--- src/rtl/mem_port_arbiter.sv ---
// mem_port_arbiter
// Arbitrates the single-ported, byte-wide unified memory between instruction
// fetch and the data stage. Each granted word moves as four big-endian byte
// beats. Read data is assembled and returned with a one-cycle done pulse.
// Data requests have priority. A starvation counter hands a tie to fetch
// after STARVE_MAX consecutive data grants.
//
// Ports:
//   clock, reset_n            rising-edge clock, async active-low reset
//   if_req/if_addr            fetch word-read request (held until if_done)
//   if_rdata/if_done          fetched word and completion pulse
//   dm_req/dm_we/dm_addr/     data read/write request (held until dm_done)
//   dm_wdata
//   dm_rdata/dm_done          load data and completion pulse
//   mem_en/mem_we/mem_addr/   per-beat memory interface; read data arrives
//   mem_wdata/mem_rdata       the cycle after its beat
//   busy                      transfer in progress
//   owner                     current or last grantee (1 = data, 0 = fetch)
module mem_port_arbiter #(
    parameter int unsigned STARVE_MAX = 3,
    parameter int unsigned ADDR_W     = 12
) (
    input  logic              clock,
    input  logic              reset_n,
    input  logic              if_req,
    input  logic [ADDR_W-1:0] if_addr,
    output logic [31:0]       if_rdata,
    output logic              if_done,
    input  logic              dm_req,
    input  logic              dm_we,
    input  logic [ADDR_W-1:0] dm_addr,
    input  logic [31:0]       dm_wdata,
    output logic [31:0]       dm_rdata,
    output logic              dm_done,
    output logic              mem_en,
    output logic              mem_we,
    output logic [ADDR_W-1:0] mem_addr,
    output logic [7:0]        mem_wdata,
    input  logic [7:0]        mem_rdata,
    output logic              busy,
    output logic              owner
);

    localparam int unsigned CNT_W  = 4;
    localparam int unsigned BEAT_W = 2;
    localparam logic [CNT_W-1:0] STARVE_LIM = CNT_W'(STARVE_MAX);

    typedef enum logic [1:0] {
        S_IDLE = 2'd0,
        S_XFER = 2'd1,
        S_WAIT = 2'd2,
        S_DONE = 2'd3
    } state_t;

    state_t              state,      state_nxt;
    logic [BEAT_W-1:0]   beat,       beat_nxt;
    logic [ADDR_W-1:0]   base,       base_nxt;
    logic                we_l,       we_l_nxt;
    logic [31:0]         wdata_l,    wdata_l_nxt;
    logic [CNT_W-1:0]    starve_cnt, starve_cnt_nxt;
    logic [23:0]         rd_buf,     rd_buf_nxt;
    logic                owner_nxt;
    logic [31:0]         if_rdata_nxt, dm_rdata_nxt;
    logic                if_done_nxt,  dm_done_nxt;
    logic                mem_en_nxt,   mem_we_nxt;
    logic [ADDR_W-1:0]   mem_addr_nxt;
    logic [7:0]          mem_wdata_nxt;
    logic                busy_nxt;

    logic                grant_dm_c;
    logic                grant_if_c;

    // Big-endian byte select: beat 0 carries the most significant byte.
    function automatic logic [7:0] beat_byte(input logic [31:0] w,
                                             input logic [BEAT_W-1:0] b);
        logic [7:0] r;
        case (b)
            2'd0:    r = w[31:24];
            2'd1:    r = w[23:16];
            2'd2:    r = w[15:8];
            default: r = w[7:0];
        endcase
        return r;
    endfunction

    // Tie goes to data unless fetch has waited through STARVE_MAX data grants.
    always_comb begin
        grant_dm_c = dm_req && !(if_req && (starve_cnt == STARVE_LIM));
        grant_if_c = if_req && !grant_dm_c;
    end

    // Next-state and registered-output logic.
    always_comb begin
        state_nxt      = state;
        beat_nxt       = beat;
        base_nxt       = base;
        we_l_nxt       = we_l;
        wdata_l_nxt    = wdata_l;
        starve_cnt_nxt = starve_cnt;
        rd_buf_nxt     = rd_buf;
        owner_nxt      = owner;
        if_rdata_nxt   = if_rdata;
        dm_rdata_nxt   = dm_rdata;
        if_done_nxt    = 1'b0;
        dm_done_nxt    = 1'b0;
        mem_en_nxt     = 1'b0;
        mem_we_nxt     = 1'b0;
        mem_addr_nxt   = '0;
        mem_wdata_nxt  = '0;

        case (state)
            S_IDLE: begin
                if (grant_dm_c || grant_if_c) begin
                    state_nxt   = S_XFER;
                    beat_nxt    = '0;
                    owner_nxt   = grant_dm_c;
                    base_nxt    = grant_dm_c ? dm_addr : if_addr;
                    we_l_nxt    = grant_dm_c && dm_we;
                    wdata_l_nxt = grant_dm_c ? dm_wdata : 32'd0;
                    if (grant_if_c) begin
                        starve_cnt_nxt = '0;
                    end else if (if_req && (starve_cnt != STARVE_LIM)) begin
                        starve_cnt_nxt = starve_cnt + CNT_W'(1);
                    end
                    // Beat 0 is presented in the first XFER cycle.
                    mem_en_nxt    = 1'b1;
                    mem_we_nxt    = we_l_nxt;
                    mem_addr_nxt  = base_nxt;
                    mem_wdata_nxt = beat_byte(wdata_l_nxt, 2'd0);
                end
            end
            S_XFER: begin
                // Byte from the previous beat is valid now.
                case (beat)
                    2'd1:    rd_buf_nxt[23:16] = mem_rdata;
                    2'd2:    rd_buf_nxt[15:8]  = mem_rdata;
                    2'd3:    rd_buf_nxt[7:0]   = mem_rdata;
                    default: rd_buf_nxt        = rd_buf;
                endcase
                if (beat == 2'd3) begin
                    state_nxt = S_WAIT;
                end else begin
                    beat_nxt      = beat + BEAT_W'(1);
                    mem_en_nxt    = 1'b1;
                    mem_we_nxt    = we_l;
                    mem_addr_nxt  = base + ADDR_W'(beat_nxt);
                    mem_wdata_nxt = beat_byte(wdata_l, beat_nxt);
                end
            end
            S_WAIT: begin
                // Last byte lands here; done and rdata update appear in DONE.
                state_nxt = S_DONE;
                if (owner) begin
                    dm_done_nxt = 1'b1;
                    if (!we_l) begin
                        dm_rdata_nxt = {rd_buf, mem_rdata};
                    end
                end else begin
                    if_done_nxt  = 1'b1;
                    if_rdata_nxt = {rd_buf, mem_rdata};
                end
            end
            S_DONE: begin
                state_nxt = S_IDLE;
            end
            default: begin
                state_nxt = S_IDLE;
            end
        endcase

        busy_nxt = (state_nxt != S_IDLE);
    end

    // State and output registers.
    always_ff @(posedge clock or negedge reset_n) begin
        if (!reset_n) begin
            state      <= S_IDLE;
            beat       <= '0;
            base       <= '0;
            we_l       <= 1'b0;
            wdata_l    <= '0;
            starve_cnt <= '0;
            rd_buf     <= '0;
            owner      <= 1'b0;
            if_rdata   <= '0;
            dm_rdata   <= '0;
            if_done    <= 1'b0;
            dm_done    <= 1'b0;
            mem_en     <= 1'b0;
            mem_we     <= 1'b0;
            mem_addr   <= '0;
            mem_wdata  <= '0;
            busy       <= 1'b0;
        end else begin
            state      <= state_nxt;
            beat       <= beat_nxt;
            base       <= base_nxt;
            we_l       <= we_l_nxt;
            wdata_l    <= wdata_l_nxt;
            starve_cnt <= starve_cnt_nxt;
            rd_buf     <= rd_buf_nxt;
            owner      <= owner_nxt;
            if_rdata   <= if_rdata_nxt;
            dm_rdata   <= dm_rdata_nxt;
            if_done    <= if_done_nxt;
            dm_done    <= dm_done_nxt;
            mem_en     <= mem_en_nxt;
            mem_we     <= mem_we_nxt;
            mem_addr   <= mem_addr_nxt;
            mem_wdata  <= mem_wdata_nxt;
            busy       <= busy_nxt;
        end
    end

endmodule
--- config.mk ---
export PLATFORM = ihp-sg13g2
export DESIGN_NAME = mem_port_arbiter
export DESIGN_NICKNAME = d
export VERILOG_FILES = /design/src/rtl/mem_port_arbiter.sv
export SDC_FILE = /design/constraint.sdc
export NUM_CORES = 1
export LEC_CHECK = 0
export ABC_AREA = 1
export BUFFER_PORTS_ARGS = -buffer_cell sg13g2_buf_2
export CORE_AREA = 20 20 222 225
export DETAILED_ROUTE_END_ITERATION = 8
export DIE_AREA = 0 0 242 245
export SYNTH_ARGS = -nofsm -noshare
export SYNTH_HDL_FRONTEND = slang
export SYNTH_SLANG_ARGS = --single-unit
--- constraint.sdc ---
create_clock -name clock -period 1.7 [get_ports clock]
set_clock_uncertainty 0.15 [all_clocks]
set_input_delay 0.255 -clock clock [delete_from_list [all_inputs] [get_ports clock]]
set_output_delay 0.255 -clock clock [all_outputs]
set_load 0.03 [all_outputs]
--- ihp-sg13g2_excerpts/config.mk ---
# Excerpt of ihp-sg13g2/config.mk
# A value set with ?= is a default, which the design's own settings replace.
export DONT_USE_CELLS += \
sg13g2_lgcp_1 \
sg13g2_sighold \
sg13g2_slgcp_1 \
sg13g2_dfrbp_2
export MIN_ROUTING_LAYER    ?= Metal2
export MAX_ROUTING_LAYER    ?= Metal5
--- ihp-sg13g2_excerpts/tech.lef ---
# Excerpt of ihp-sg13g2/lef/sg13g2_tech.lef
LAYER Metal1
  TYPE ROUTING ;
  DIRECTION HORIZONTAL ;
  PITCH 0.42 ;
  WIDTH 0.16 ;
END Metal1
LAYER Metal2
  TYPE ROUTING ;
  DIRECTION VERTICAL ;
  PITCH 0.48 ;
  WIDTH 0.20 ;
END Metal2
LAYER Metal3
  TYPE ROUTING ;
  DIRECTION HORIZONTAL ;
  PITCH 0.42 ;
  WIDTH 0.20 ;
END Metal3
LAYER Metal4
  TYPE ROUTING ;
  DIRECTION VERTICAL ;
  PITCH 0.48 ;
  WIDTH 0.20 ;
END Metal4
LAYER Metal5
  TYPE ROUTING ;
  DIRECTION HORIZONTAL ;
  PITCH 0.42 ;
  WIDTH 0.20 ;
END Metal5
# Excerpt of ihp-sg13g2/lef/sg13g2_stdcell.lef
SITE CoreSite
  CLASS CORE ;
  SIZE 0.48 BY 3.78 ;
END CoreSite
--- ihp-sg13g2_excerpts/setRC.tcl ---
# Excerpt of ihp-sg13g2/setRC.tcl
# kohm/um and pF/um, for estimates until the routed wires are extracted.
set_layer_rc -layer Metal2 -resistance 2.53519E-03 -capacitance 1.69121E-04
set_layer_rc -layer Metal3 -resistance 1.54329E-03 -capacitance 1.82832E-04
set_layer_rc -layer Metal4 -resistance 6.31424E-04 -capacitance 1.66454E-04
set_layer_rc -layer Metal5 -resistance 6.84051E-04 -capacitance 8.57431E-05
set_wire_rc -signal -resistance 2.07259E-03 -capacitance 1.73072E-04
set_wire_rc -clock -resistance 2.48603E-03 -capacitance 1.44812E-04
--- ihp-sg13g2_excerpts/cells.lib ---
/* Excerpt of the cell library that the flow read, with its values unchanged. It holds, for a
   selection of cell families, the type with the most total area after synthesis of run 1. It also
   covers part of the worst setup path after layout of run 1. Some of that path's arcs have their
   delay table, in full. Other cells, attributes and tables are omitted. */
/* ihp-sg13g2/lib/sg13g2_stdcell_typ_1p20V_25C.lib */
library (sg13g2_stdcell_typ_1p20V_25C) {
  delay_model : table_lookup;
  capacitive_load_unit (1,pf);
  leakage_power_unit : "1pW";
  time_unit : "1ns";
  voltage_unit : "1V";
  input_threshold_pct_fall : 50;
  input_threshold_pct_rise : 50;
  nom_temperature : 25;
  nom_voltage : 1.2;
  output_threshold_pct_fall : 50;
  output_threshold_pct_rise : 50;
  slew_lower_threshold_pct_fall : 20;
  slew_lower_threshold_pct_rise : 20;
  slew_upper_threshold_pct_fall : 80;
  slew_upper_threshold_pct_rise : 80;
  operating_conditions (sg13g2_stdcell_typ_1p20V_25C) {
    process : 1;
    temperature : 25;
    voltage : 1.2;
  }
  lu_table_template (TIMING_DELAY_7x7ds1) {
    variable_1 : input_net_transition;
    variable_2 : total_output_net_capacitance;
  }
  cell (sg13g2_dfrbpq_1) {
    area : 48.9888;
    cell_leakage_power : 510.516;
    pin (Q) {
      direction : "output";
      function : "IQ";
      max_capacitance : 0.3;
      timing () {
        related_pin : "CLK";
        timing_sense : non_unate;
        timing_type : rising_edge;
        cell_rise (TIMING_DELAY_7x7ds1) {
          index_1 ("0.0186, 0.0966, 0.174, 0.3294, 0.6408, 1.263, 2.5074");
          index_2 ("0.001, 0.0234, 0.039, 0.0648, 0.108, 0.18, 0.3");
          values ( \
            "0.156312, 0.221556, 0.264872, 0.336742, 0.456284, 0.655461, 0.98727", \
            "0.193883, 0.259702, 0.303134, 0.374646, 0.494267, 0.693571, 1.02603", \
            "0.219552, 0.28525, 0.328671, 0.400172, 0.519756, 0.718981, 1.05283", \
            "0.258003, 0.323679, 0.367198, 0.438686, 0.558207, 0.75734, 1.0894", \
            "0.313349, 0.378983, 0.422406, 0.494019, 0.613563, 0.812697, 1.14462", \
            "0.389671, 0.455303, 0.498808, 0.570266, 0.689911, 0.889149, 1.22102", \
            "0.492522, 0.55849, 0.601935, 0.673454, 0.793027, 0.992345, 1.32417" \
          );
        }
      }
    }
    pin (CLK) {
      direction : "input";
      capacitance : 0.00276968;
    }
    pin (D) {
      direction : "input";
      capacitance : 0.00141962;
    }
    pin (RESET_B) {
      direction : "input";
      capacitance : 0.00508666;
    }
    ff (IQ,IQN) {
      clear : "RESET_B'";
      clocked_on : "CLK";
      next_state : "D";
    }
  }
  cell (sg13g2_inv_1) {
    area : 5.4432;
    cell_leakage_power : 63.0032;
    pin (Y) {
      direction : "output";
      function : "!(A)";
      max_capacitance : 0.3;
    }
    pin (A) {
      direction : "input";
      capacitance : 0.00286745;
    }
  }
  cell (sg13g2_nand2_1) {
    area : 7.2576;
    cell_leakage_power : 81.2456;
    pin (Y) {
      direction : "output";
      function : "!(A*B)";
      max_capacitance : 0.3;
    }
    pin (A) {
      direction : "input";
      capacitance : 0.00288593;
    }
    pin (B) {
      direction : "input";
      capacitance : 0.00297812;
    }
  }
  cell (sg13g2_nand3_1) {
    area : 9.072;
    pin (Y) {
      direction : "output";
      function : "!(A*B*C)";
      max_capacitance : 0.3;
      timing () {
        related_pin : "A";
        timing_sense : negative_unate;
        timing_type : combinational;
        cell_fall (TIMING_DELAY_7x7ds1) {
          index_1 ("0.0186, 0.0966, 0.174, 0.3294, 0.6408, 1.263, 2.5074");
          index_2 ("0.001, 0.0234, 0.039, 0.0648, 0.108, 0.18, 0.3");
          values ( \
            "0.0439296, 0.180243, 0.273306, 0.426913, 0.684112, 1.11264, 1.82685", \
            "0.0694206, 0.217081, 0.310674, 0.464647, 0.722055, 1.15111, 1.86538", \
            "0.0856332, 0.252329, 0.347774, 0.502035, 0.759518, 1.18809, 1.90242", \
            "0.108146, 0.311207, 0.416124, 0.575859, 0.834069, 1.2623, 1.97746", \
            "0.140848, 0.401689, 0.527262, 0.708536, 0.98259, 1.41476, 2.12781", \
            "0.187646, 0.531913, 0.692326, 0.915855, 1.23504, 1.70455, 2.43509", \
            "0.254861, 0.712685, 0.926169, 1.21319, 1.61689, 2.17871, 2.99382" \
          );
        }
      }
    }
    pin (A) {
      direction : "input";
      capacitance : 0.00287977;
    }
    pin (B) {
      direction : "input";
      capacitance : 0.00300949;
    }
    pin (C) {
      direction : "input";
      capacitance : 0.00297917;
    }
  }
  cell (sg13g2_nor2_1) {
    area : 7.2576;
    cell_leakage_power : 82.9235;
    pin (Y) {
      direction : "output";
      function : "!(A+B)";
      max_capacitance : 0.3;
    }
    pin (A) {
      direction : "input";
      capacitance : 0.00304068;
    }
    pin (B) {
      direction : "input";
      capacitance : 0.00291906;
    }
  }
  cell (sg13g2_o21ai_1) {
    area : 9.072;
    cell_leakage_power : 126.64;
    pin (Y) {
      direction : "output";
      function : "!((A1+A2)*B1)";
      max_capacitance : 0.3;
    }
    pin (A1) {
      direction : "input";
      capacitance : 0.00337155;
    }
    pin (A2) {
      direction : "input";
      capacitance : 0.0033406;
    }
    pin (B1) {
      direction : "input";
      capacitance : 0.00320963;
    }
  }
}
**Word level (Yosys, flattened, before mapping)**

Cells that the tools add are included.

- $add $sub $neg: 3
- Equality and inequality tests: 12
- Muxes and demuxes: 27
- Bitwise logic cells: 2
- Reductions and logical operators: 21

Operators by type and width:

| operator | count |
|---|---|
| two-way mux 12 bit | 3 |
| two-way mux 32 bit | 1 |
| case mux 12 bit (2 select lines) | 1 |
| case mux 8 bit (3 select lines) | 1 |
| two-way mux 8 bit | 2 |
| case mux 8 bit (2 select lines) | 1 |
| adder 12 x 2 -> 12 bit | 1 |
| == test 2 bit (second input constant) | 5 |
| AND reduction 2 bit | 5 |
| AND reduction 3 bit | 3 |
| two-way mux 1 bit | 8 |
| two-way mux 2 bit | 4 |
| two-way mux 4 bit | 2 |
| case mux 2 bit (4 select lines) | 1 |
| == test 2 x 1 -> 1 bit (second input constant) | 3 |
| nonzero test 2 bit | 3 |
| logical AND 1 bit | 5 |
| adder 4 x 1 -> 4 bit (second input constant) | 1 |
| == test 4 x 2 -> 1 bit (second input constant) | 1 |
| logical NOT 2 bit | 2 |
| inequality test 2 bit (second input constant) | 2 |
| inequality test 4 x 2 -> 1 bit (second input constant) | 1 |
| case mux 1 bit (2 select lines) | 2 |
| case mux 2 bit (2 select lines) | 1 |
| other kinds (4) | 6 |

- Register bits: 167
- Input bits: 69
- Output and inout port bits: 90
- Word-level logic and storage cells: 84

**Depth between registers and ports, before layout**

Gate-level depths: netlist of run 1.

- Word-level depth: 10
- Mapped depth: 11
- Gate-level depth less buffers: 10

**Worst setup path before layout of run 1**

Ideal clock, no wire load.

- Path type: register -> register
- Start: register beat[0]
- End: register mem_addr[11]
- Setup time: 0.120 ns
- Arrival time: 1.188 ns
- Data required time: 1.430 ns
- Slack: 0.242 ns
- Cell stages (with the launch flop): 12
- Buffers on the path: 1
- Clock period less this slack: 1.458 ns
- Cell sequence: dfrbpq_1 -> buf_16 -> xnor2_1 -> nor2_2 -> a21oi_2 -> nor3_2 -> nand4_1 -> nor3_2 -> nand3_1 -> nand2_1 -> nand3_1 -> nand2_1

- Longest elaborated chain between the ends: 4
- Elaborated cells on any way between the ends: 5
- Those cells by class: add/sub: 2; eq/ne: 1; mux: 2

Ends and longest elaborated chain:

| element | RTL line | RTL |
|---|---|---|
| from (decl) | 56 | `logic [BEAT_W-1:0] beat, beat_nxt;` |
| from (signal assigned) | 196 | `beat <= beat_nxt;` |
| adder 2 x 1 -> 2 bit | 143 | `beat_nxt = beat + BEAT_W'(1);` |
| adder 12 x 2 -> 12 bit | 146 | `mem_addr_nxt = base + ADDR_W'(beat_nxt);` |
| two-way mux 12 bit (*) | 140 | `if (beat == 2'd3) begin` |
| case mux 12 bit (2 select lines) (*) | 111 | `case (state)` |
| net mem_addr_nxt[11] | 66 | `logic [ADDR_W-1:0] mem_addr_nxt;` |
| to (signal assigned) | 209 | `mem_addr <= mem_addr_nxt;` |
| to (decl) | 37 | `output logic [ADDR_W-1:0] mem_addr,` |

Mark *: on every way through the listed nets, which the timed path passes. The rest lies on a longest branch.
A chain may end at the register's enable or synchronous reset.

**Final worst setup path of run 1**

- Start: register beat[1]
- End: register mem_addr[11]

Same word-level chain as after synthesis.

**Use of the excerpt's cells after synthesis of run 1**

Instances and area:

| cell type | count | area of all instances (µm²) |
|---|---|---|
| dfrbpq_1 | 159 | 7789.2 |
| nand2_1 | 145 | 1052.4 |
| o21ai_1 | 109 | 988.8 |
| inv_1 | 86 | 468.1 |
| nor2_1 | 51 | 370.1 |
| nand3_1 | 25 | 226.8 |
| types not in the excerpt (16) | 120 | 1166.7 |
| all cells | 695 | 12062.1 |

**Cell delays on the worst setup path of the routed design of run 1**

Loads are pin plus wire capacitance. Wire resistance can move a delay away from a plain table lookup.

- Path type: register -> register
- Launch clock arrival: 0.3688 ns

Arc by arc:

| cell type | pins | edge in and out | wire delay to the input (ns) | input slew (ns) | output load (pF) | arc delay (ns) |
|---|---|---|---|---|---|---|
| dfrbpq_1 | CLK->Q | rise->rise | 0.0000 | 0.0255 | 0.0269 | 0.2345 |
| xnor2_1 | B->Y | rise->fall | 0.0001 | 0.1147 | 0.0201 | 0.1645 |
| nor2_2 | B->Y | fall->rise | 0.0003 | 0.1343 | 0.0109 | 0.0965 |
| a21oi_2 | B1->Y | rise->fall | 0.0001 | 0.0783 | 0.0133 | 0.0548 |
| nor3_2 | C->Y | fall->rise | 0.0001 | 0.0625 | 0.0066 | 0.0852 |
| nand4_1 | A->Y | rise->fall | 0.0000 | 0.0821 | 0.0074 | 0.1310 |
| buf_4 | A->X | fall->fall | 0.0001 | 0.1198 | 0.0221 | 0.1221 |
| nor3_2 | C->Y | fall->rise | 0.0004 | 0.0340 | 0.0160 | 0.1191 |
| nand3_1 | A->Y | rise->fall | 0.0002 | 0.1326 | 0.0080 | 0.1256 |
| nand2_1 | A->Y | fall->rise | 0.0001 | 0.1020 | 0.0052 | 0.0610 |
| nand3_1 | A->Y | rise->fall | 0.0001 | 0.0464 | 0.0057 | 0.0825 |
| nand2_1 | A->Y | fall->rise | 0.0001 | 0.0741 | 0.0022 | 0.0419 |

- Arrival time: 1.6888 ns
- Data required time: 1.7996 ns
- Slack: 0.1108 ns

==> impl_metrics.csv, run 1 <==
group,metric,value,unit
worst_setup_path,critPathBufInv,1,
floorplan,design.core.area,40400,um^2
run,cap_violations,0,
finish,final_common_cell,"buf_2",
power,power_frac_comb,24.8,%
status,status,"complete, but fails checks",
route,num_vias,5503,
synthesis,yosysWarnings,1,
finish,diodes,0,
route,metal4WireLength,198,um
worst_setup_path,critPathSlowestCell,"dfrbpq_1",
timing,setup-violations-final,0,
worst_setup_path,rrSetupSlack,0.11,ns
floorplan,fp.dieW,242,um
synthesis,ys_seq_elements,159,
floorplan,die_area,59300,um^2
power,p_int,0.0115,W
global_routing,grt_max_degree,17,
power,p_sw,0.00430,W
timing,drv_fanout,1,
route,highest_layer,"Metal5",
clocking,clkTransAtPathRegs,0.03,ns
finish,nNetsFinal,1077,
worst_setup_path,critPathRequiredTime,1.80,ns
route,drtPass1Iterations,4,
place,portBuffers,158,
clocking,htreeDepth,5,
timing,whs,0.0254,ns
hold_path,holdPathStages,4,
worst_setup_path,cp_top_family,"simple AND/OR/NAND/NOR gates",
worst_setup_path,cpPeakStageDelay,0.23,ns
power,seq_power_share,49.8,%
route,viasPerCell,5.46,
place,dp_hpwl,20.5,mm
power,p_per_area,976,nW/um^2
worst_setup_path,cp_cell_sequence,"xnor2_1 -> nor2_2 -> a21oi_2 -> nor3_2 -> nand4_1 -> buf_4 -> nor3_2 -> nand3_1 -> nand2_1 -> nand3_1 -> nand2_1",
route,finalWirelength,27.2,mm
status,violations,"fanout limit",
worst_setup_path,crit_type,"register to register",
clocking,clockBufferDepth,3,
place,gp_congestion,0.541,
floorplan,start_util,29.9,%
finish,fin_util,40.2,%
worst_setup_path,r2r_end,"mem_addr[11]",
clocking,clk_latency,0.37,ns
global_routing,grt_pass1_wl,41.2,mm
floorplan,num_rows,53,
finish,areaGrowthSynthToFinish,34.6,%
floorplan,tap_cells,0,
synthesis,synth_area,12100,um^2
hold_path,min-delay-start,"dm_addr[1]",
route,drc,0,
place,dp_cells,905,
clocking,cts.sinks,159,
global_routing,grt-ovfl-total,0,
timing,min_period,1.59,ns
timing,fmaxAchievable,629,MHz
timing,worstMarginPinSlew,0.388,ns
power,swShare,27.1,%
timing,fin_tns_setup,0,ns
timing,period_share,93.5,%
synthesis,syn_inst,695,
synthesis,synth_seq_area_share,64.6,%
global_routing,grt_pass1_vias,5787,
route,wl_per_cell,27.0,um
worst_setup_path,worstPathArrival,1.69,ns
worst_setup_path,cp-end-kind,"register",
worst_setup_path,worst_setup_path_start_kind,"register",
finish,final_cell_mix,"172 x buf_2, 159 x dfrbpq_1, 145 x nand2_1, 109 x o21ai_1, 87 x inv_1",
power,p_leak,1630,nW
worst_setup_path,crit_fanout,7,
worst_setup_path,r2r_start,"beat[1]",
clocking,cts_root_buffer,"buf_8",
finish,stdcell_count,1007,
clocking,cts_tree,"built",
route,metal2_length,14.6,mm
timing,slew_headroom,84.5,%
synthesis,syn_nets,764,
place,placed_cell_area,13900,um^2
clocking,numCtsBuffers,49,
synthesis,avgSynthCellArea,17.4,um^2
finish,drive_gt1_share,23.0,%
route,ant_nets,0,
timing,rsz0062_at_grt,"no",
synthesis,ys_types,22,
finish,fillers,2455,
hold_path,min_path_type,"primary input to register",
floorplan,io_pins,159,
timing,hold_viol_final,0,
floorplan,die_h,245,um
route,dr.first_iter.drc_count,171,
route,route.metal3.wl,12.4,mm
timing,final-max-slew-violation-count,0,
power,clkPwrFrac,25.4,%
worst_setup_path,reg2reg_depth,11,
hold_path,hold_path_end,"base[1]",
finish,design_area,16200,um^2
global_routing,antenna_found_initial,0,
power,ir_drop,15.3,mV
global_routing,grt_usage,6.10,%
cell families after synthesis:
family | after synthesis | share of synthesized area (%)
AND/OR/NAND/NOR | 263 | 17.3
XOR/XNOR | 2 | 0.241
flip-flops | 159 | 64.6
buffers and inverters | 121 | 6.50
AO/OA/AOI/OAI | 150 | 11.4
area by class of cell:
cell class / instances / area (um^2) / area share, %
Clock inverter: 1 / 5.44 / 0.0335
Clock buffer: 49 / 1500 / 9.27
Inverter: 86 / 468 / 2.88
Sequential cell: 159 / 7790 / 48.0
Timing Repair Buffer: 297 / 2980 / 18.3
Multi-Input combinational cell: 415 / 3490 / 21.5
worst max path at each step:
stage,cells after the start,startpoint,end
finish,11,beat[1],mem_addr[11]
global route,7,state[0],mem_wdata[5]
CTS,10,beat[1],mem_addr[11]
detailed placement,10,beat[1],mem_addr[11]
global placement,10,beat[1],mem_addr[11]
floorplan,11,beat[0],mem_addr[11]
repair_timing:
action,4_1_cts,5_1_grt
hold buffers,51,0
setup buffers,0,1
resized for setup,0,0
endpoints found under the setup margin,0,3
hold endpoints to repair,52,0
cell usage after synthesis:
cell | instances | share of area, %
nor2b_1 | 2 | 0.15
nand2b_1 | 24 | 1.8
and3_1 | 8 | 0.84
a21oi_1 | 38 | 2.9
a21oi_2 | 1 | 0.12
nand2_1 | 145 | 8.7
buf_4 | 1 | 0.12
inv_1 | 86 | 3.9
nor3_2 | 2 | 0.27
dfrbpq_1 | 159 | 65
buf_16 | 1 | 0.38
xnor2_1 | 2 | 0.24
buf_1 | 32 | 1.9
nand3b_1 | 1 | 0.11
nor2_1 | 51 | 3.1
nand3_1 | 25 | 1.9
buf_8 | 1 | 0.20
a21o_1 | 2 | 0.21
nand4_1 | 2 | 0.18
o21ai_1 | 109 | 8.2
nor2_2 | 2 | 0.18
nand2_2 | 1 | 0.090
flip-flops by register name, summed over array words and instances (netlist names), 2 cells and up:
name / count
mem_addr: 12
state: 2
if_rdata: 32
dm_rdata: 32
wdata_l: 24
beat: 2
base: 12
rd_buf: 24
mem_wdata: 8
starve_cnt: 4
power by group through the flow:
| stage | combinational, W | sequential, W | clock, W |
|---|---|---|---|
| final | 0.00393 | 0.00790 | 0.00402 |
| after global routing | 0.00438 | 0.00805 | 0.00426 |
| after CTS | 0.00399 | 0.00793 | 0.00408 |
| after detailed placement | 0.00390 | 0.00796 | 0 |
| after global placement | 0.00383 | 0.00796 | 0 |
| after floorplan | 0.00172 | 0.00863 | 0 |
worst reg2reg max path, stage by stage (launching register included):
cell	delay [ns]
dfrbpq_1	0.23
xnor2_1	0.16
nor2_2	0.10
a21oi_2	0.05
nor3_2	0.09
nand4_1	0.13
buf_4	0.12
nor3_2	0.12
nand3_1	0.13
nand2_1	0.06
nand3_1	0.08
nand2_1	0.04
layer usage:
metal,vias to the layer above,GRT usage [%]
Metal5,-,0
Metal2,2495,14.6
Metal1,2962,-
Metal3,44,10.2
Metal4,2,0.0434
stage by stage:
step	total power, W	setup WS, ns
2_1_floorplan	0.0103	0.242
3_3_place_gp	0.0118	0.172
3_5_place_dp	0.0119	0.0920
4_1_cts	0.0160	0.0868
5_1_grt	0.0167	0.0255
6_report	0.0158	0.111
Note: power is estimated with default switching activity, not from simulation.
==> inputs of run 2 (changes only) <==
--- a/config.mk
+++ b/config.mk
@@ -7,6 +7,7 @@
 export LEC_CHECK = 0
 export ABC_AREA = 1
 export BUFFER_PORTS_ARGS = -buffer_cell sg13g2_buf_2
+export CAP_MARGIN = 15
 export CORE_AREA = 20 20 222 225
 export DETAILED_ROUTE_END_ITERATION = 8
 export DIE_AREA = 0 0 242 245
==> constraint.sdc (replaced) <==
create_clock -name clock -period 2 [get_ports clock]
set_clock_uncertainty 0.15 [all_clocks]
set_input_delay 0.2 -clock clock [delete_from_list [all_inputs] [get_ports clock]]
set_output_delay 0.2 -clock clock [all_outputs]
set_load 0.03 [all_outputs]
==> impl_metrics.csv, run 2 (synthesis gave the netlist of run 1 again) <==
group,metric,value,unit
clocking,cts_tree,"built",
power,p_total,0.0136,W
floorplan,io_pins,159,
place,portBuffers,158,
route,drc,0,
place,pre_cts_ws,0.399,ns
power,clkPwrFrac,25.2,%
power,power_frac_comb,25.3,%
timing,setup-violations-final,0,
floorplan,die_h,245,um
floorplan,design.core.area,40400,um^2
timing,slew_headroom,84.3,%
place,gp_congestion,0.538,
global_routing,grt-ovfl-total,0,
route,finalWirelength,27.7,mm
global_routing,grt_pass1_wl,41.4,mm
timing,rsz0062_at_grt,"no",
floorplan,fp.dieW,242,um
timing,hold_viol_final,0,
route,dr.first_iter.drc_count,255,
route,ant_nets,0,
floorplan,tap_cells,0,
global_routing,antenna_found_initial,0,
finish,drive_gt1_share,21.9,%
hold_path,min-delay-start,"dm_req",
finish,diodes,0,
place,dp_hpwl,20.7,mm
worst_setup_path,r2r_start,"state[1]",
clocking,clk_latency,0.37,ns
clocking,cts_root_buffer,"buf_8",
clocking,clockBufferDepth,3,
floorplan,num_rows,53,
timing,final-max-slew-violation-count,0,
worst_setup_path,critPathSlowestCell,"dlygate4sd3_1",
finish,nNetsFinal,1086,
power,p_leak,1620,nW
route,viasPerCell,5.46,
route,drtPass1Iterations,4,
floorplan,die_area,59300,um^2
route,wl_per_cell,27.3,um
global_routing,grt_usage,6.14,%
timing,drv_fanout,1,
clocking,cts.sinks,159,
finish,reg.largest.list,"dm_rdata x32, if_rdata x32",
power,ir_drop,10.5,mV
power,p_int,0.00989,W
worst_setup_path,cpMostUsedCell,"dlygate4sd3_1",
power,seq_power_share,49.5,%
global_routing,grt_max_degree,17,
status,violations,"fanout limit",
power,p_per_area,828,nW/um^2
timing,min_period,1.83,ns
worst_setup_path,crit_fanout,8,
status,status,"complete, but fails checks",
run,cap_violations,0,
finish,areaGrowthSynthToFinish,36.1,%
worst_setup_path,cp-end-kind,"register",
timing,layout_setup_ws,0.165,ns
timing,period_share,91.7,%
power,p_sw,0.00371,W
clocking,htreeDepth,5,
timing,worstMarginPinSlew,0.394,ns
finish,final_cell_mix,"164 x buf_2, 159 x dfrbpq_1, 145 x nand2_1, 109 x o21ai_1, 87 x inv_1",
power,swShare,27.3,%
worst_setup_path,cp-startpoint,"if_req",
clocking,cts_resized,0,
worst_setup_path,cp_cell_sequence,"dlygate4sd3_1 -> buf_2 -> o21ai_1 -> inv_1 -> buf_1 -> nand3_1 -> dlygate4sd3_1 -> nand2_1",
finish,final_common_cell,"buf_2",
global_routing,grt_pass1_vias,5910,
floorplan,start_util,29.9,%
clocking,numCtsBuffers,49,
worst_setup_path,crit_type,"primary input to register",
route,num_vias,5548,
timing,fmaxAchievable,545,MHz
clocking,clkTransAtPathRegs,0.02,ns
worst_setup_path,worst_setup_path_start_kind,"primary input",
timing,fin_tns_setup,0,ns
worst_setup_path,critPathRequiredTime,2.09,ns
worst_setup_path,worstPathArrival,1.93,ns
worst_setup_path,cpPeakStageDelay,0.39,ns
hold_path,min_path_type,"primary input to register",
-- run 2: cell count changes in the layout (fill, tap and decap cells not counted), sizes merged --
cell         previous run  this run
buf                   295       288
dlygate4sd3            51        67
-- run 2: metal layers --
metal,share of wire [%],GRT usage [%],up-vias,wire [um]
Metal1,-,-,2985,-
Metal4,0.71,0,0,196
Metal3,45,9.96,54,12500
Metal5,0,0,-,0
Metal2,54,15.1,2509,15000
-- run 2: critical path, delay by kind of cell --
kind | cells | cell delay (ns)
AOI/OAI and AO/OA | 1 | 0.30
buffers and inverters | 5 | 1.30
and+or+nand+nor | 2 | 0.13
-- run 2: worst paths after layout --
kind / slack, ns / end / depth (start not counted)
setup / recovery: 0.17 / mem_addr[5] / 8
hold / removal: 0.08 / state[0] / 3
setup reg to reg: 0.18 / base[2] / 7
hold reg to reg: 0.13 / dm_rdata[25] / 2
max in group asynchronous: 0.77 / rd_buf[13] / 5
min in group asynchronous: 0.34 / dm_done / 2
-- run 2: timing repair --
item / CTS / global route
hold buffers: 66 / 1
hold endpoints to repair: 83 / 1
setup buffers: 0 / 0
-- run 2: layout make-up --
cell class	instances	area, um^2
Sequential cell	159	7790
Timing Repair Buffer	306	3170
Clock inverter	1	5.44
Fill cell	2445	24000
Multi-Input combinational cell	415	3490
Clock buffer	49	1500
Inverter	86	468
-- run 2: power groups by stage --
stage                     registers, W  logic, W  clock network [W]
final                          0.00674   0.00344            0.00343
after global routing           0.00684   0.00380            0.00363
after CTS                      0.00675   0.00348            0.00348
after detailed placement       0.00678   0.00332                  0
after global placement         0.00678   0.00324                  0
after floorplan                0.00733   0.00146                  0
-- run 2: metrics by stage --
stage               cells  hold WS, ns  util, %  area (um^2)
global route         1016       0.0985     40.7        16400
floorplan             695        0.118        -        12100
CTS                  1015       0.0129     40.6        16400
finish               1016       0.0805     40.7        16400
global placement      899        0.128     34.2        13800
detailed placement    899        0.130     34.2        13800
==> inputs of run 3 (changes only) <==
--- a/config.mk
+++ b/config.mk
@@ -11,6 +11,7 @@
 export CORE_AREA = 20 20 222 225
 export DETAILED_ROUTE_END_ITERATION = 8
 export DIE_AREA = 0 0 242 245
+export RECOVER_POWER = 50
 export SYNTH_ARGS = -nofsm -noshare
 export SYNTH_HDL_FRONTEND = slang
 export SYNTH_SLANG_ARGS = --single-unit
==> impl_metrics.csv, run 3 (synthesis gave the netlist of run 1 again) <==
group,metric,value,unit
worst_setup_path,critPathRequiredTime,2.09,ns
clocking,clkTransAtPathRegs,0.02,ns
worst_setup_path,rrSetupSlack,0.20,ns
finish,areaGrowthSynthToFinish,34.7,%
worst_setup_path,r2r_start,"state[1]",
finish,fin_util,40.2,%
floorplan,tap_cells,0,
place,placed_cell_area,13800,um^2
route,ant_nets,0,
floorplan,start_util,29.9,%
worst_setup_path,worst_setup_path_start_kind,"primary input",
timing,fin_tns_setup,0,ns
timing,period_share,92.2,%
timing,hold_viol_final,0,
timing,final-max-slew-violation-count,0,
worst_setup_path,worstPathArrival,1.94,ns
timing,rsz0062_at_grt,"no",
hold_path,hold_path_end,"state[0]",
clocking,cts_root_buffer,"buf_8",
place,dp_hpwl,20.7,mm
timing,min_period,1.84,ns
clocking,numCtsBuffers,49,
global_routing,grt_max_degree,17,
floorplan,fp.dieW,242,um
finish,design_area,16200,um^2
status,violations,"fanout limit",
finish,diodes,0,
clocking,cts_resized,0,
route,wl_per_cell,27.1,um
route,dr.first_iter.drc_count,247,
power,seq_power_share,50.1,%
route,drtPass1Iterations,4,
global_routing,grt-ovfl-total,0,
finish,reg.largest.list,"dm_rdata x32, if_rdata x32",
power,ir_drop,9.50,mV
worst_setup_path,crit_type,"primary input to register",
timing,drv_fanout,1,
power,p_leak,1620,nW
place,gp_congestion,0.538,
floorplan,design.core.area,40400,um^2
route,viasPerCell,5.45,
timing,worstMarginPinSlew,0.398,ns
run,cap_violations,0,
clocking,ctsHoldBuffers,66,
clocking,cts_setup_buffers,0,
global_routing,grt_pass1_wl,41.4,mm
clocking,clk_latency,0.37,ns
finish,stdcell_count,1016,
place,portBuffers,158,
finish,final_common_cell,"buf_1",
timing,slew_headroom,84.1,%
worst_setup_path,cp-end-kind,"register",
global_routing,grt_pass1_vias,5910,
global_routing,antenna_found_initial,0,
worst_setup_path,crit_fanout,8,
route,finalWirelength,27.5,mm
power,p_per_area,826,nW/um^2
finish,drive_gt1_share,12.5,%
clocking,cts.sinks,159,
hold_path,min_path_type,"primary input to register",
worst_setup_path,r2r_end,"base[2]",
power,p_sw,0.00369,W
place,dp_cells,899,
status,status,"complete, but fails checks",
finish,final_cell_mix,"167 x buf_1, 159 x dfrbpq_1, 145 x nand2_1, 109 x o21ai_1, 87 x inv_1",
clocking,clockBufferDepth,3,
route,drc,0,
floorplan,die_h,245,um
power,swShare,27.5,%
floorplan,die_area,59300,um^2
finish,nNetsFinal,1086,
hold_path,min-delay-start,"dm_req",
hold_path,holdPathStages,3,
power,clkPwrFrac,25.6,%
power,power_frac_comb,24.3,%
global_routing,grt_usage,6.14,%
clocking,cts_tree,"built",
worst_setup_path,reg2reg_depth,7,
timing,fmaxAchievable,542,MHz
floorplan,num_rows,53,
floorplan,io_pins,159,
route,num_vias,5533,
clocking,htreeDepth,5,
power,p_total,0.0134,W
power,p_int,0.00973,W
timing,setup-violations-final,0,
==> run 3: worst max path at each step <==
stage / startpoint / endpoint
floorplan: beat[0] / mem_addr[11]
global placement: state[0] / mem_wdata[2]
detailed placement: beat[1] / mem_addr[11]
CTS: if_req / mem_addr[3]
global route: if_req / mem_addr[5]
finish: if_req / mem_addr[5]
==> run 3: power groups by stage <==
stage	clock [W]	sequential (W)	combinational, W
after floorplan	0	0.00733	0.00146
after global placement	0	0.00678	0.00324
after detailed placement	0	0.00678	0.00332
after CTS	0.00348	0.00675	0.00348
after global routing	0.00363	0.00683	0.00364
final	0.00343	0.00672	0.00326
==> run 3: per-stage QoR <==
stage / hold WS, ns / setup WS, ns
after floorplan: 0.118 / 0.542
after detailed placement: 0.130 / 0.399
after CTS: 0.0129 / 0.156
after global routing: 0.0985 / 0.0200
after global placement: 0.128 / 0.395
final: 0.0829 / 0.156
==> run 3: worst max-delay path: stages <==
cell and delay [ns]:
dlygate4sd3_1 0.36, buf_1 0.09, o21ai_1 0.30, inv_1 0.26, buf_1 0.20, nand3_1 0.07, dlygate4sd3_1 0.39, nand2_1 0.06
==> run 3: layout make-up <==
| type | instances | area [um^2] |
|---|---|---|
| fill | 2498 | 24100 |
| sequential | 159 | 7790 |
| multi-input combinational | 415 | 3490 |
| timing repair buffer | 306 | 2990 |
| clock buffer | 49 | 1500 |
| inverter | 86 | 468 |
| clock inverter | 1 | 5.44 |
==> run 3: per-layer routing <==
layer	GRT usage, %	wire length [um]	vias to the layer above
Metal5	0	1	-
Metal4	0	249	2
Metal3	9.96	12500	46
Metal2	15.1	14800	2503
Metal1	-	-	2982
